File: config.mk
export PLATFORM = ihp-sg13g2
export DESIGN_NAME = key_sync_multi
export DESIGN_NICKNAME = d
export VERILOG_FILES = /design/src/rtl/key_sync_multi.sv
export SDC_FILE = /design/constraint.sdc
export NUM_CORES = 1
export LEC_CHECK = 0
export ABC_CLOCK_PERIOD_IN_PS = 900
export BUFFER_PORTS_ARGS = -buffer_cell sg13g2_buf_2
export CORE_AREA = 30 30 93 96
export DETAILED_ROUTE_END_ITERATION = 10
export DIE_AREA = 0 0 123 126
export PLACE_DENSITY = 0.45
export SETUP_SLACK_MARGIN = 0.15
export SYNTH_ARGS = -nofsm -noshare
export SYNTH_HDL_FRONTEND = slang
export SYNTH_SLANG_ARGS = --single-unit
File: constraint.sdc
create_clock -name sysClk -period 0.9 [get_ports sysClk]
set_clock_uncertainty 0.2 [all_clocks]
set_input_delay 0.09 -clock sysClk [delete_from_list [all_inputs] [get_ports sysClk]]
set_output_delay 0.09 -clock sysClk [all_outputs]
set_load 0.02 [all_outputs]
File: src/rtl/key_sync_multi.sv
// rtl/key_sync_multi.sv - multi-channel input synchroniser with edge strobes and stretched regReset
// Optional glitch filter enabled by defining SYNC_FILTER_EN.
module key_sync_multi #(
    parameter int                  CHANNELS   = 2,
    parameter int                  STAGES     = 2,
    parameter logic [CHANNELS-1:0] IDLE       = '1,
    parameter int                  FILTER_LEN = 4,
    parameter int                  RST_PULSE  = 16
) (
    input  logic                sysClk,
    input  logic                reset,
    input  logic [CHANNELS-1:0] asyncIn,
    input  logic                softReset,
    output logic [CHANNELS-1:0] syncOut,
    output logic [CHANNELS-1:0] riseEdge,
    output logic [CHANNELS-1:0] fallEdge,
    output logic                regReset
);

    localparam int PW = $clog2(RST_PULSE + 1);

    if (CHANNELS < 1 || STAGES < 2 || FILTER_LEN < 1 || RST_PULSE < 1) begin : gBadParams
        $error("key_sync_multi: parameter out of range");
    end

    logic [CHANNELS-1:0] chain [STAGES];
    logic [CHANNELS-1:0] sample;
    logic [CHANNELS-1:0] syncNext;
    logic [PW-1:0]       pulseCnt;
    logic [PW-1:0]       pulseNext;
    logic                regResetNext;

    assign sample = chain[STAGES-1];

    always_ff @(posedge sysClk or negedge reset) begin
        if (!reset) begin
            for (int k = 0; k < STAGES; k++) begin
                chain[k] <= IDLE;
            end
        end else begin
            chain[0] <= asyncIn;
            for (int k = 1; k < STAGES; k++) begin
                chain[k] <= chain[k-1];
            end
        end
    end

`ifdef SYNC_FILTER_EN
    localparam int FW = (FILTER_LEN > 1) ? $clog2(FILTER_LEN) : 1;

    logic [FW-1:0] filtCnt  [CHANNELS];
    logic [FW-1:0] filtNext [CHANNELS];

    // A channel only adopts the sampled level after FILTER_LEN consecutive disagreeing samples.
    always_comb begin
        for (int i = 0; i < CHANNELS; i++) begin
            syncNext[i] = syncOut[i];
            filtNext[i] = '0;
            if (sample[i] != syncOut[i]) begin
                if (filtCnt[i] == FW'(FILTER_LEN - 1)) begin
                    syncNext[i] = sample[i];
                end else begin
                    filtNext[i] = filtCnt[i] + FW'(1);
                end
            end
        end
    end

    always_ff @(posedge sysClk or negedge reset) begin
        if (!reset) begin
            for (int i = 0; i < CHANNELS; i++) begin
                filtCnt[i] <= '0;
            end
        end else begin
            for (int i = 0; i < CHANNELS; i++) begin
                filtCnt[i] <= filtNext[i];
            end
        end
    end
`else
    assign syncNext = sample;
`endif

    // softReset restarts the pulse from full length; the counter saturates at zero.
    always_comb begin
        pulseNext = pulseCnt;
        if (softReset) begin
            pulseNext = PW'(RST_PULSE);
        end else if (pulseCnt != '0) begin
            pulseNext = pulseCnt - PW'(1);
        end
    end

    assign regResetNext = (pulseNext != '0);

    always_ff @(posedge sysClk or negedge reset) begin
        if (!reset) begin
            pulseCnt <= PW'(RST_PULSE);
            regReset <= 1'b1;
            syncOut  <= IDLE;
            riseEdge <= '0;
            fallEdge <= '0;
        end else begin
            pulseCnt <= pulseNext;
            regReset <= regResetNext;
            syncOut  <= syncNext;
            riseEdge <= syncNext & ~syncOut & {CHANNELS{~regResetNext}};
            fallEdge <= ~syncNext & syncOut & {CHANNELS{~regResetNext}};
        end
    end

endmodule

==> results.tsv <==
metric	value	unit
max-clock-path-buffers	2	
fin_hold_ws	-0.0298	ns
power_density	1190	nW/um^2
ys_ff_latch	16	
outcome	finished, violations left	
wl_metal4	0	um
ys_warn_count	1	
nNetsFinal	87	
totalWireLength	1.73	mm
cts_inserted_buffers	5	
final_cell_mix	buf_2, buf_1, dfrbpq_1, nor3_2, buf_8	
drc	0	
track_usage	0.0177	
taps	0	
postLayoutSetupSlackWorst	-0.0458	ns
max-slew-margin-rel	0.941	
drive_gt1_frac	0.494	
tritoncts	built	
via_count	400	
place_ws	-0.0221	ns
slew_violations	0	
antenna_found_initial	0	
grt_max_degree	9	
place_congestion	0.493	
cp-end-kind	flip-flop	
hold_path_class	input port to flip-flop	
core	4010	um^2
clkTransAtPathRegs	0.06	ns
insertion_delay	0.18	ns
avgSynthCellArea	23.1	um^2
metal2_length	963	um
maxCapViolations	0	
htreeDepth	2	
hold_viol_final	7	
worst-setup-path-type	flip-flop to flip-flop	
timing.final.crit_share	1.05	
drt-pass1-iter-count	3	
ys_types	11	
rows	17	
synthCells	46	
crit_arrival	0.80	ns
postRouteAntennaNets	0	
metal3RoutedLength	762	um
fp.dieArea	15500	um^2
fmax	1060	MHz
seq_area_frac_synth	0.738	
post_drt_wl_per_cell	20.8	um
numPortBuffers	11	
tightest_slew	0.148	ns
setup_violations	4	
startpoint_type	flip-flop	
grt-ovfl-total	0	
syn_to_final_growth	46.5	%
vdd_drop_max	4.48	mV
p_leak	164	nW
layout_commonest_cell	buf_2	
cts_sinks	16	
ios	12	
syn-num-nets	51	
dp_hpwl	1.22	mm
rsz0062_at_grt	yes	
violations	hold timing, setup timing	
holdBufCountCts	3	
grt_pass1_wl	2.75	mm
syn-cell-area	1060	um^2
fanout_violations	0	
viasPerCell	4.82	
fp.dieW	123	um
cts_root_buffer	buf_2	
cp_max_fo	5	
diodes	0	
period_minus_slack	0.946	ns
cp.required	0.75	ns
nFillCells	256	
drt_iter0_drc	16	
start_util	0.265	
die_h	126	um
first_global_vias	425	
[area by class of cell]
class | count | area (um^2) | share of cell area
sequential | 16 | 795 | 0.511
multi-input combinational | 21 | 263 | 0.169
inverter | 9 | 61.7 | 0.0397
clock buffer | 8 | 67.1 | 0.0432
timing repair buffer | 29 | 368 | 0.237
[Yosys cell counts (all sizes together)]
library cell  number  area share
inv                9       0.046
o21ai              2       0.017
nor3               9        0.10
a21oi              3       0.026
nand2b             1       0.014
or4                1       0.015
a21o               1       0.012
nor2               2       0.014
dfrbpq            16        0.74
nand2              2       0.014
[stage by stage]
stage | area, um^2 | cells | util | TNS, ns | power, mW
floorplan | 1070 | 46 | - | -0.105 | 1.34
global placement | 1240 | 65 | 0.308 | -0.0620 | 1.45
detailed placement | 1240 | 65 | 0.308 | -0.0786 | 1.46
CTS | 1500 | 81 | 0.374 | -0.157 | 1.84
global route | 1550 | 83 | 0.388 | -0.444 | 1.95
finish | 1550 | 83 | 0.388 | -0.161 | 1.85
[kinds of logic after synthesis]
family,count (synthesis),share of synthesized area
AOI/OAI and AO/OA,6,0.0547
buffers and inverters,9,0.0462
DFF,16,0.738
and+or+nand+nor,15,0.161
[timing repair]
action / CTS / global route
pin swaps: 2 / 1
hold endpoints to repair: 12 / 5
setup buffers: 5 / 2
setup endpoints to repair: 15 / 17
gates cloned: 0 / 0
gates resized for setup: 16 / 6
[power breakdown]
part           internal [mW]  total, mW  switching, mW
logic                  0.200      0.383          0.183
registers               1.12       1.16         0.0464
clock network          0.147      0.303          0.156
total                   1.47       1.85          0.386
[state kept, by name, indices dropped and copies added (netlist names)]
signal / cells
pulseCnt: 5
chain: 2
fallEdge: 2
riseEdge: 2
sample: 2
syncOut: 2
regReset: 1
[worst max-delay path, cell delays in order (launching register included)]
cell and delay (ns):
dfrbpq_1 0.18, nand2b_2 0.10, or4_2 0.26, nor3_2 0.08
[path summary, 6_finish.rpt]
path	cells past startpoint	from	slack, ns	end
worst max-delay path	3	pulseCnt[3]	-0.05	fallEdge[0]
worst min-delay path	3	softReset	-0.03	regReset
worst max register to register	3	pulseCnt[3]	-0.05	fallEdge[0]
worst min register to register	0	chain[2]	0	sample[0]
max in group asynchronous	2	reset	0.21	sample[1]
min in group asynchronous	2	reset	0	syncOut[0]
[layer usage]
layer	track usage	part of all wire
Metal5	0	0
Metal4	0	0
Metal3	0.0279	0.44
Metal2	0.0448	0.56
(Power assumes the default switching activity.)
